### config.mk
export PLATFORM = ihp-sg13g2
export DESIGN_NAME = jk_bank_ctrl
export DESIGN_NICKNAME = d
export VERILOG_FILES = /design/src/rtl/jk_ctrl_pkg.sv /design/src/rtl/jk_bank.sv /design/src/rtl/jk_bank_ctrl.sv
export SDC_FILE = /design/constraint.sdc
export NUM_CORES = 1
export LEC_CHECK = 0
export BUFFER_PORTS_ARGS = -buffer_cell sg13g2_buf_4
export CAP_MARGIN = 20
export CORE_MARGIN = 20
export CORE_UTILIZATION = 30
export CTS_CLUSTER_DIAMETER = 100
export DETAILED_ROUTE_END_ITERATION = 10
export GPL_ROUTABILITY_DRIVEN = 0
export PLACE_DENSITY_LB_ADDON = 0.25
export SLEW_MARGIN = 20
export SYNTH_ARGS = -nofsm -noshare
export SYNTH_HDL_FRONTEND = slang
export SYNTH_HIERARCHICAL = 1
export SYNTH_SLANG_ARGS = --single-unit
### constraint.sdc
create_clock -name clk -period 1.05 [get_ports clk]
set_clock_uncertainty 0.15 [all_clocks]
set_input_delay 0.2625 -clock clk [delete_from_list [all_inputs] [get_ports clk]]
set_output_delay 0.2625 -clock clk [all_outputs]
set_load 0.01 [all_outputs]
### src/rtl/jk_ctrl_pkg.sv
// Shared types for the JK bank command sequencer: command opcodes, controller
// states and the op/mask to per-bit J/K mapping.
package jk_ctrl_pkg;

  typedef enum logic [1:0] {
    OP_HOLD   = 2'b00,
    OP_CLEAR  = 2'b01,
    OP_SET    = 2'b10,
    OP_TOGGLE = 2'b11
  } op_e;

  typedef enum logic [1:0] {
    IDLE = 2'b00,
    EXEC = 2'b01,
    DONE = 2'b10
  } state_e;

  typedef struct packed {
    logic j;
    logic k;
  } jk_t;

  // A masked-off bit always gets J=K=0 so it holds regardless of the op.
  function automatic jk_t jk_map(input op_e op, input logic m);
    jk_t r;
    r = '0;
    if (m) begin
      case (op)
        OP_CLEAR:  r = '{j: 1'b0, k: 1'b1};
        OP_SET:    r = '{j: 1'b1, k: 1'b0};
        OP_TOGGLE: r = '{j: 1'b1, k: 1'b1};
        default:   r = '{j: 1'b0, k: 1'b0};
      endcase
    end
    return r;
  endfunction

endpackage

### src/rtl/jk_bank.sv
// WIDTH independent JK flip-flops with synchronous active-high reset to 0.
module jk_bank #(
  parameter int WIDTH = 8
) (
  input  logic             clk,
  input  logic             reset,
  input  logic [WIDTH-1:0] j,
  input  logic [WIDTH-1:0] k,
  output logic [WIDTH-1:0] q
);

  logic [WIDTH-1:0] q_q;
  logic [WIDTH-1:0] q_d;

  always_comb begin
    q_d = q_q;
    for (int i = 0; i < WIDTH; i++) begin
      case ({j[i], k[i]})
        2'b01:   q_d[i] = 1'b0;
        2'b10:   q_d[i] = 1'b1;
        2'b11:   q_d[i] = ~q_q[i];
        default: q_d[i] = q_q[i];
      endcase
    end
  end

  always_ff @(posedge clk) begin
    if (reset) q_q <= '0;
    else       q_q <= q_d;
  end

  assign q = q_q;

endmodule

### src/rtl/jk_bank_ctrl.sv
// Command sequencer in front of a JK bank: accepts one op/mask/count command,
// drives J/K for count+1 cycles (or until abort), then pulses done.
module jk_bank_ctrl
  import jk_ctrl_pkg::*;
#(
  parameter int WIDTH = 8,
  parameter int CNT_W = 4
) (
  input  logic             clk,
  input  logic             reset,
  // Handshake: a command transfers on a rising edge where cmd_valid and
  // cmd_ready are both high; cmd_ready never depends on cmd_valid.
  input  logic             cmd_valid,
  output logic             cmd_ready,
  input  logic [1:0]       cmd_op,
  input  logic [WIDTH-1:0] cmd_mask,
  input  logic [CNT_W-1:0] cmd_count,
  input  logic             abort,
  output logic [WIDTH-1:0] q,
  output logic             busy,
  output logic             done,
  output logic             aborted,
  output logic [1:0]       dbg_state
);

  state_e           state_q, state_d;
  op_e              op_q, op_d;
  logic [WIDTH-1:0] mask_q, mask_d;
  logic [CNT_W-1:0] rem_q, rem_d;
  logic             aborted_q, aborted_d;
  logic [WIDTH-1:0] j_vec, k_vec;
  jk_t              jk_bit;

  assign cmd_ready = (state_q == IDLE) && !reset;

  always_comb begin
    state_d   = state_q;
    op_d      = op_q;
    mask_d    = mask_q;
    rem_d     = rem_q;
    aborted_d = aborted_q;
    j_vec     = '0;
    k_vec     = '0;
    jk_bit    = '0;
    case (state_q)
      IDLE: begin
        if (cmd_valid && cmd_ready) begin
          op_d    = op_e'(cmd_op);
          mask_d  = cmd_mask;
          rem_d   = cmd_count;
          state_d = EXEC;
        end
      end
      EXEC: begin
        // Abort wins over the pending update: the bank is left untouched.
        if (abort) begin
          aborted_d = 1'b1;
          state_d   = DONE;
        end else begin
          for (int i = 0; i < WIDTH; i++) begin
            jk_bit   = jk_map(op_q, mask_q[i]);
            j_vec[i] = jk_bit.j;
            k_vec[i] = jk_bit.k;
          end
          if (rem_q == '0) state_d = DONE;
          else             rem_d   = rem_q - 1'b1;
        end
      end
      DONE: begin
        aborted_d = 1'b0;
        state_d   = IDLE;
      end
      default: state_d = IDLE;
    endcase
  end

  always_ff @(posedge clk) begin
    if (reset) begin
      state_q   <= IDLE;
      op_q      <= OP_HOLD;
      mask_q    <= '0;
      rem_q     <= '0;
      aborted_q <= 1'b0;
    end else begin
      state_q   <= state_d;
      op_q      <= op_d;
      mask_q    <= mask_d;
      rem_q     <= rem_d;
      aborted_q <= aborted_d;
    end
  end

  jk_bank #(.WIDTH(WIDTH)) u_bank (
    .clk   (clk),
    .reset (reset),
    .j     (j_vec),
    .k     (k_vec),
    .q     (q)
  );

  assign busy      = (state_q == EXEC) || (state_q == DONE);
  assign done      = (state_q == DONE);
  assign aborted   = (state_q == DONE) && aborted_q;
  assign dbg_state = state_q;

endmodule

==> flow_summary_export.csv, run 1 <==
group,metric,value,unit
sta,fin_ws,-0.154,ns
floorplan,taps,0,
logic_synthesis,yosysWarnings,4,
pwr,pwr_density_cell,532,nW/um2
critical_path,r2r-end,"rem_q[1]",
floorplan,rows,22,
final_layout,nets,265,
global_route,grt_use_total,4.22,%
clock_network,clockBufferDepth,2,
floorplan,die_h,129,um
pwr,ir_drop,4.06,mV
clock_network,cts_tree,"built",
global_route,antenna_found_initial,0,
final_layout,fin_util,50.7,%
sta,fmaxAchievable,0.830,GHz
critical_path,worstRegToRegCells,7,
critical_path,arrival,0.79,ns
worst_hold_path,hold_class,"primary input to flop",
global_route,grt_pass1_vias,1250,
sta,drv_fanout,0,
routing,drt_iter0_drc,43,
critical_path,r2r-start,"dbg_state[0]",
worst_hold_path,holdPathEnd,"mask_q[0]",
critical_path,cp_cell_sequence,"buf_8 > nand2b_2 > inv_2 > and2_1 > buf_8",
logic_synthesis,synth_area_per_cell,15.9,um2
critical_path,r2r_slack,-0.12,ns
placement,port_buffers,31,
global_route,overflow,0,
routing,vias_per_cell,4.81,
logic_synthesis,ys_seq_area_share,51.0,%
placement,placed_area,3210,um2
sta,drv_slew,0,
floorplan,die_w,129,um
floorplan,coreArea,7420,um2
routing,ant_nets,0,
placement,place_hpwl,3670,um
critical_path,crit_slowest_cell,"dfrbpq_2",
critical_path,cpPeakStageDelay,0.20,ns
global_route,grt_pass1_wl,7780,um
sta,worstMarginPinSlew,0.232,ns
logic_synthesis,ys_types,23,
floorplan,die_area,16800,um2
floorplan,initial_utilization,32.3,%
worst_hold_path,holdPathStages,3,
logic_synthesis,syn_inst,151,
routing,vias,1193,
sta,setup_viol,28,
routing,wl_per_cell,19.9,um
critical_path,cpMostUsedCell,"buf_8",
sta,finalHoldViolations,0,
final_layout,postLayoutCellArea,3760,um2
global_route,grt_max_degree,9,
floorplan,ios,32,
routing,route.detailed.drc,0,
sta,relSlewSlack,90.7,%
routing,wl,4930,um
final_layout,drive_above_1_share,44.4,%
clock_network,numCtsBuffers,5,
critical_path,crit_type,"flop to output pin",
critical_path,crit_path_end_kind,"output pin",
critical_path,critPathLaunchType,"flop",
run,cap_violations,0,
sta,fin_setup_tns,-2.51,ns
clock_network,clk_latency,0.19,ns
final_layout,synthToLayoutAreaGrowth,56.8,%
clock_network,ctsHoldBuffers,0,
sta,rsz0062_at_grt,"yes",
clock_network,clkSinkCount,25,
logic_synthesis,synth_area,2400,um2
routing,first_pass_iters,4,
clock_network,cts-root-buf,"buf_4",
final_layout,insertedDiodeCount,0,
pwr,power.leakage,254,nW
critical_path,crit_path_max_fanout,3,
logic_synthesis,synth_seq_cells,25,
clock_network,htreeDepth,2,
outcome,violations,"setup timing",
sta,min_period,1.20,ns
clock_network,path_clk_slew,0.05,ns
worst_hold_path,hold_path.startpoint,"cmd_mask[0]",
logic_synthesis,synth_flop_cell,"dfrbpq_1",
outcome,outcome,"finished with violations",
critical_path,required,0.64,ns
sta,post-route-period-util,115,%
## worst max-delay path by stage
| stage | to | start |
|---|---|---|
| finish | aborted | dbg_state[0] |
| global route | busy | dbg_state[0] |
| CTS | aborted | dbg_state[0] |
| detailed placement | u_bank/q[3] | abort |
| global placement | u_bank/q[3] | abort |
| floorplan | rem_q[1] | dbg_state[1] |
## power breakdown
part	switching (W)	total, W	internal [W]
Combinational	0.000116	0.000266	0.000150
Sequential	0.0000155	0.00134	0.00133
Clock	0.000210	0.000395	0.000185
## routing by layer
metal / share of wire, % / wire length, um / vias to the layer above / GRT usage (%)
Metal5: 0 / 0 / - / 0
Metal4: 0.81 / 40 / 0 / 0
Metal3: 37 / 1820 / 6 / 5.87
Metal2: 62 / 3070 / 504 / 11.8
Metal1: - / - / 683 / -
## what timing repair did
item                       CTS  global route
setup endpoints to repair   19            29
setup buffers               15             2
gates resized for setup     23            44
pin swaps                   27            30
## cell usage in the layout (no fill, tap or decap)
cell,instances
buf_4,32
tiehi,25
buf_1,25
and2_1,24
dfrbpq_1,23
nand2_2,22
a21oi_2,12
buf_8,11
nor3_2,9
buf_2,9
nor2_1,8
nand2_1,6
o21ai_1,5
inv_1,4
nand2b_1,4
nor2_2,3
and2_2,3
nor2b_1,3
a221oi_1,3
nand2b_2,2
nor3_1,2
a21o_1,2
a21oi_1,2
dfrbpq_2,2
buf_16,2
inv_2,1
nor4_2,1
or3_1,1
or3_2,1
a22oi_1,1
## critical path: cells and delay by family (launching register included)
family | cells | cell delay [ns]
AND/OR/NAND/NOR | 2 | 0.21
flip-flops | 1 | 0.20
buffers and inverters | 3 | 0.19
## cell type report
| class | instances | area [um2] |
|---|---|---|
| multi-input cells | 114 | 1250 |
| clock buffers | 5 | 72.6 |
| inverters | 2 | 12.7 |
| clock inverters | 3 | 16.3 |
| tie cells | 25 | 181 |
| fillers | 441 | 3660 |
| flip-flops and latches | 25 | 1230 |
| repair buffers | 74 | 1010 |
## synthesized netlist by cell type, types with 2 or more instances
library cell / count / area, um2
nor3_2: 8 / 131
inv_1: 2 / 10.9
nor3_1: 3 / 27.2
buf_1: 4 / 29.0
buf_2: 3 / 27.2
and2_1: 27 / 245
nand2b_1: 5 / 45.4
nor2b_1: 3 / 27.2
a21o_1: 2 / 25.4
a221oi_1: 3 / 43.5
nand2_1: 28 / 203
dfrbpq_1: 25 / 1220
tiehi: 2 / 14.5
nor2_1: 11 / 79.8
a21oi_1: 13 / 118
o21ai_1: 5 / 45.4
## cell families (layout without fill, tap and decap cells)
kind of cell	Yosys count	after routing	synth area share (%)
other cells	2	25	0.605
compound gates	25	25	10.7
buf+inv	10	84	3.40
flops	25	25	51.0
simple gates	89	89	34.2
## per-stage QoR
step	hold slack (ns)	setup slack [ns]	total power (W)	cells
3_3_place_gp	0.138	-0.120	0.00154	226
2_1_floorplan	0.127	-0.0304	0.00144	174
6_report	0.0875	-0.154	0.00200	248
3_5_place_dp	0.145	-0.130	0.00155	226
4_1_cts	0.0815	-0.155	0.00198	248
5_1_grt	0.0744	-0.215	0.00208	248
## flip-flops by register name, summed over array words and instances (netlist names)
| signal | count |
|---|---|
| aborted_q | 1 |
| dbg_state | 2 |
| mask_q | 8 |
| op_q | 2 |
| rem_q | 4 |
| u_bank/q | 8 |
Power figures use the tool's default switching activity.
==> inputs of run 2 (changes only) <==
clock period = 1.1 ns   (was 1.05 ns; I/O delays follow)
==> run 2 against run 1 <==
The flow still finishes with violations (setup timing). Core utilization is 4.6 points lower. Count of clock-buffer cells in the layout unchanged. Sequential share of layout area rose by 3.2 points. Combinational power decreased by 27%.
==> flow_summary_export.csv, run 2 (synthesis results as in run 1) <==
group,metric,value,unit
final_layout,final_cell_mix,"buf_4, buf_1, tiehi, and2_1, dfrbpq_1",
clock_network,cts-root-buf,"buf_4",
clock_network,htreeDepth,2,
final_layout,synthToLayoutAreaGrowth,42.7,%
sta,post-route-period-util,110,%
sta,worstMarginPinSlew,0.217,ns
sta,finalHoldViolations,0,
placement,port_buffers,31,
pwr,pwr_density_cell,543,nW/um2
run,cap_violations,0,
routing,first_pass_iters,4,
floorplan,die_w,129,um
critical_path,critPathLaunchType,"flop",
critical_path,arrival,0.79,ns
pwr,power.leakage,262,nW
global_route,grt_pass1_wl,7320,um
floorplan,ios,32,
routing,vias_per_cell,4.83,
placement,place_hpwl,3650,um
worst_hold_path,hold_class,"primary input to flop",
clock_network,ctsHoldBuffers,0,
sta,min_period,1.21,ns
floorplan,initial_utilization,32.3,%
clock_network,path_clk_slew,0.05,ns
clock_network,numCtsBuffers,5,
floorplan,coreArea,7420,um2
critical_path,worstRegToRegCells,6,
sta,fin_setup_tns,-0.756,ns
global_route,grt_pass1_vias,1214,
critical_path,required,0.67,ns
routing,wl_metal2,2700,um
global_route,grt_max_degree,9,
critical_path,crit_slowest_cell,"dfrbpq_2",
global_route,overflow,0,
final_layout,fin_util,46.1,%
worst_hold_path,holdPathStages,3,
floorplan,die_area,16800,um2
clock_network,cts_tree,"built",
global_route,antenna_found_initial,0,
floorplan,rows,22,
sta,drv_fanout,0,
sta,setup_viol,10,
final_layout,nets,257,
sta,drv_slew,0,
routing,drt_iter0_drc,61,
critical_path,cpPeakStageDelay,0.21,ns
final_layout,final_common_cell,"buf_4",
sta,relSlewSlack,91.4,%
final_layout,insertedDiodeCount,0,
clock_network,clk_latency,0.20,ns
outcome,violations,"setup timing",
routing,wl,4730,um
sta,rsz0062_at_grt,"yes",
critical_path,crit_path_end_kind,"output pin",
routing,dr_wl_metal4,70,um
pwr,power,0.00186,W
routing,wl_per_cell,19.7,um
routing,dr_wl_metal3,1960,um
clock_network,clkSinkCount,25,
clock_network,clockBufferDepth,2,
pwr,ir_drop,6.23,mV
critical_path,cpMostUsedCell,"buf_1",
final_layout,postLayoutCellArea,3430,um2
routing,vias,1159,
routing,ant_nets,0,
sta,fin_ws,-0.113,ns
critical_path,crit_path_max_fanout,3,
floorplan,die_h,129,um
outcome,outcome,"finished with violations",
routing,route.detailed.drc,0,
final_layout,drive_above_1_share,30.0,%
floorplan,taps,0,
global_route,grt_use_total,4.13,%
critical_path,crit_type,"flop to output pin",
final_layout,nFillCells,485,
sta,fmaxAchievable,0.825,GHz
critical_path,cp_cell_sequence,"buf_1 > nand2b_2 > buf_1 > nand2_2 > buf_4",
placement,placed_area,3140,um2
## run 2: changes by cell type in the layout (fill, tap and decap cells not counted), sizes merged
cell	before	now
buf	79	71
## run 2: what timing repair did
action / 4_1_cts / 5_1_grt
cloned: 0 / 0
setup endpoints to repair: 15 / 28
endpoints found under the hold margin: 0 / 0
setup buffers: 7 / 5
pin swaps: 11 / 7
gates resized for setup: 9 / 14
## run 2: layout make-up
type | instances | area (um2) | share of cell area, %
clock inverter | 3 | 16.3 | 0.477
timing repair buffer | 66 | 780 | 22.8
clock buffer | 5 | 72.6 | 2.12
sequential | 25 | 1230 | 35.9
tie | 25 | 181 | 5.30
multi-input combinational | 114 | 1140 | 33.2
inverter | 2 | 10.9 | 0.318
## run 2: per-layer routing
layer	vias to the layer above	share of wire [%]	GRT usage [%]
Metal1	674	-	-
Metal2	473	57	10.6
Metal3	12	41	6.44
Metal4	0	1.5	0
Metal5	-	0	0
## run 2: worst max-delay path: cells and delay by family, from the launching register on
kind | cells | cell delay, ns
simple gates | 2 | 0.10
buf+inv | 3 | 0.28
flops | 1 | 0.21
## run 2: where the power goes
part	internal [W]	switching, W
logic	0.000102	0.0000913
registers	0.00127	0.0000129
clock network	0.000177	0.000213
total	0.00154	0.000317
## run 2: through the flow
stage | setup slack (ns) | std cells | hold WS [ns]
after floorplan | 0.00751 | 174 | 0.127
after global placement | -0.0812 | 221 | 0.137
after detailed placement | -0.0765 | 221 | 0.139
after CTS | -0.132 | 235 | 0.0828
after global routing | -0.189 | 240 | 0.0793
final | -0.113 | 240 | 0.0881
## run 2: final timing paths
| kind | start | to | slack, ns |
|---|---|---|---|
| hold / removal | cmd_op[1] | op_q[1] | 0.09 |
| setup reg to reg | dbg_state[0] | rem_q[2] | -0.10 |
| setup / recovery | dbg_state[0] | busy | -0.11 |
| hold reg to reg | op_q[1] | op_q[1] | 0.15 |
==> inputs of run 3 (changes only) <==
clock period = 1.6 ns   (was 1.1 ns; I/O delays follow)
==> run 3 against run 2 <==
The run now ends clean. Clock power shrank 32%. Power down 33%. Final cell count is 11% lower. First-iteration DRC count down 51%. Hold slack better by 0.067 ns. Core utilization shrank 4.4 points. Count of clock-buffer cells in the layout did not move. Die area unchanged. Global-route usage is 0.19 points lower. Register-to-register slack improved by 0.40 ns. Sequential power shrank 31%. Critical path type unchanged. Largest power group unchanged. Highest routed layer unchanged.
==> flow_summary_export.csv, run 3 (synthesis results as in run 1) <==
group,metric,value,unit
outcome,outcome,"complete, no violations",
placement,place_hpwl,3520,um
pwr,switchingPower,0.000206,W
sta,fin_ws,0.249,ns
placement,place_ws,0.205,ns
sta,drv_fanout,0,
critical_path,critPathTopFamily,"flip-flops",
floorplan,die_area,16800,um2
pwr,sw_frac_of_total,16.5,%
sta,rsz0062_at_grt,"no",
floorplan,coreArea,7420,um2
floorplan,taps,0,
critical_path,crit_path_max_fanout,5,
sta,min_period,1.35,ns
routing,drt_iter0_drc,30,
critical_path,r2r-end,"rem_q[1]",
pwr,power.leakage,282,nW
global_route,grt_use_total,3.94,%
global_route,overflow,0,
floorplan,die_w,129,um
sta,setup_viol,0,
final_layout,synthToLayoutAreaGrowth,29.2,%
global_route,grt_pass1_vias,1156,
critical_path,crit_path_end_kind,"output pin",
worst_hold_path,holdPathStages,2,
routing,wl_per_cell,20.2,um
clock_network,clk_latency,0.20,ns
critical_path,cpPeakStageDelay,0.23,ns
placement,port_buffers,31,
sta,finalHoldViolations,0,
critical_path,required,1.05,ns
global_route,antenna_found_initial,0,
sta,drv_slew,0,
sta,fmaxAchievable,0.740,GHz
routing,vias_per_cell,4.95,
final_layout,final_cell_mix,"buf_4, nand2_1, and2_1, dfrbpq_1, tiehi",
global_route,grt_pass1_wl,6880,um
critical_path,r2r-start,"dbg_state[1]",
sta,fin_setup_tns,0,ns
floorplan,die_h,129,um
clock_network,htreeDepth,2,
routing,first_pass_iters,4,
pwr,p_int,0.00104,W
worst_hold_path,hold_path.startpoint,"op_q[1]",
final_layout,nets,231,
routing,vias,1060,
pwr,pwr_density_cell,402,nW/um2
clock_network,ctsHoldBuffers,0,
critical_path,cp_cell_sequence,"nand2b_1 > inv_1 > and2_1 > buf_4",
critical_path,crit_slowest_cell,"dfrbpq_1",
critical_path,arrival,0.80,ns
critical_path,critPathLaunchType,"flop",
global_route,grt_max_degree,9,
pwr,p_comb_share,8.0,%
critical_path,crit_type,"flop to output pin",
clock_network,numCtsBuffers,5,
sta,post-route-period-util,84.5,%
routing,route.detailed.drc,0,
routing,dr_wl_metal4,29,um
floorplan,initial_utilization,32.3,%
sta,hold_ws,0.155,ns
routing,wl_metal2,2290,um
sta,worstMarginPinSlew,0.207,ns
floorplan,rows,22,
critical_path,r2r_slack,0.30,ns
routing,dr_wl_metal3,2000,um
final_layout,insertedDiodeCount,0,
routing,ant_nets,0,
pwr,ir_drop,2.27,mV
run,cap_violations,0,
pwr,power,0.00125,W
critical_path,crit_start,"dbg_state[0]",
clock_network,clkSinkCount,25,
pwr,p_clk_share,21.3,%
clock_network,clockBufferDepth,2,
clock_network,path_clk_slew,0.05,ns
clock_network,cts_setup_buffers,0,
worst_hold_path,holdPathEnd,"op_q[1]",
final_layout,fin_util,41.8,%
clock_network,ctsResizeCount,0,
clock_network,cts_tree,"built",
critical_path,worstRegToRegCells,5,
pwr,seq_power_share,70.6,%
floorplan,ios,32,
clock_network,cts-root-buf,"buf_4",
critical_path,crit_buf_inv,2,
sta,relSlewSlack,91.8,%
final_layout,drive_above_1_share,22.4,%
final_layout,final_common_cell,"buf_4",
final_layout,nFillCells,476,
routing,wl,4320,um
worst_hold_path,hold_class,"flop to flop",
==> run 3: changes by cell type in the layout (fill, tap and decap cells not counted), moves of 3 or more <==
cell / change
buf_8: -4
nand2_2: -7
and2_2: -3
buf_1: -19
nand2_1: +7
and2_1: +3
==> run 3: final cells by class <==
cell class | count | area [um2] | share of cell area, %
Inverter | 2 | 10.9 | 0.351
Sequential cell | 25 | 1220 | 39.5
Clock inverter | 3 | 16.3 | 0.527
Tie cell | 25 | 181 | 5.85
Timing Repair Buffer | 40 | 515 | 16.6
Clock buffer | 5 | 72.6 | 2.34
Multi-Input combinational cell | 114 | 1080 | 34.8
==> run 3: metal layers <==
layer / part of all wire (%) / global-route usage [%]
Metal2: 53 / 9.51
Metal3: 46 / 6.59
Metal4: 0.67 / 0
Metal5: 0 / 0
==> run 3: worst register-to-register path: cells and delay by family (launching register included) <==
family	cells	stage delay (ns)
buf+inv	1	0.15
compound gates	2	0.27
simple gates	2	0.38
flops	1	0.23
==> run 3: worst max-delay path by stage <==
stage                      to  slack, ns  cells after the start
finish                aborted       0.25                      4
global route          aborted       0.17                      4
CTS                   aborted       0.23                      4
detailed placement    op_q[0]       0.20                      6
global placement      op_q[0]       0.22                      6
floorplan           mask_q[0]       0.38                      6
==> run 3: power by group through the flow <==
stage / registers (W) / logic (W) / clock network, W
after CTS: 0.000880 / 0.000101 / 0.000281
after global placement: 0.000893 / 0.000100 / 0
after detailed placement: 0.000893 / 0.000101 / 0
after global routing: 0.000880 / 0.000113 / 0.000305
final: 0.000880 / 0.000100 / 0.000266
after floorplan: 0.000890 / 0.0000536 / 0
==> run 3: through the flow <==
| stage | instances | area (um2) |
|---|---|---|
| finish | 214 | 3100 |
| global route | 214 | 3100 |
| CTS | 214 | 3100 |
| detailed placement | 206 | 3010 |
| global placement | 206 | 3010 |
| floorplan | 174 | 2570 |
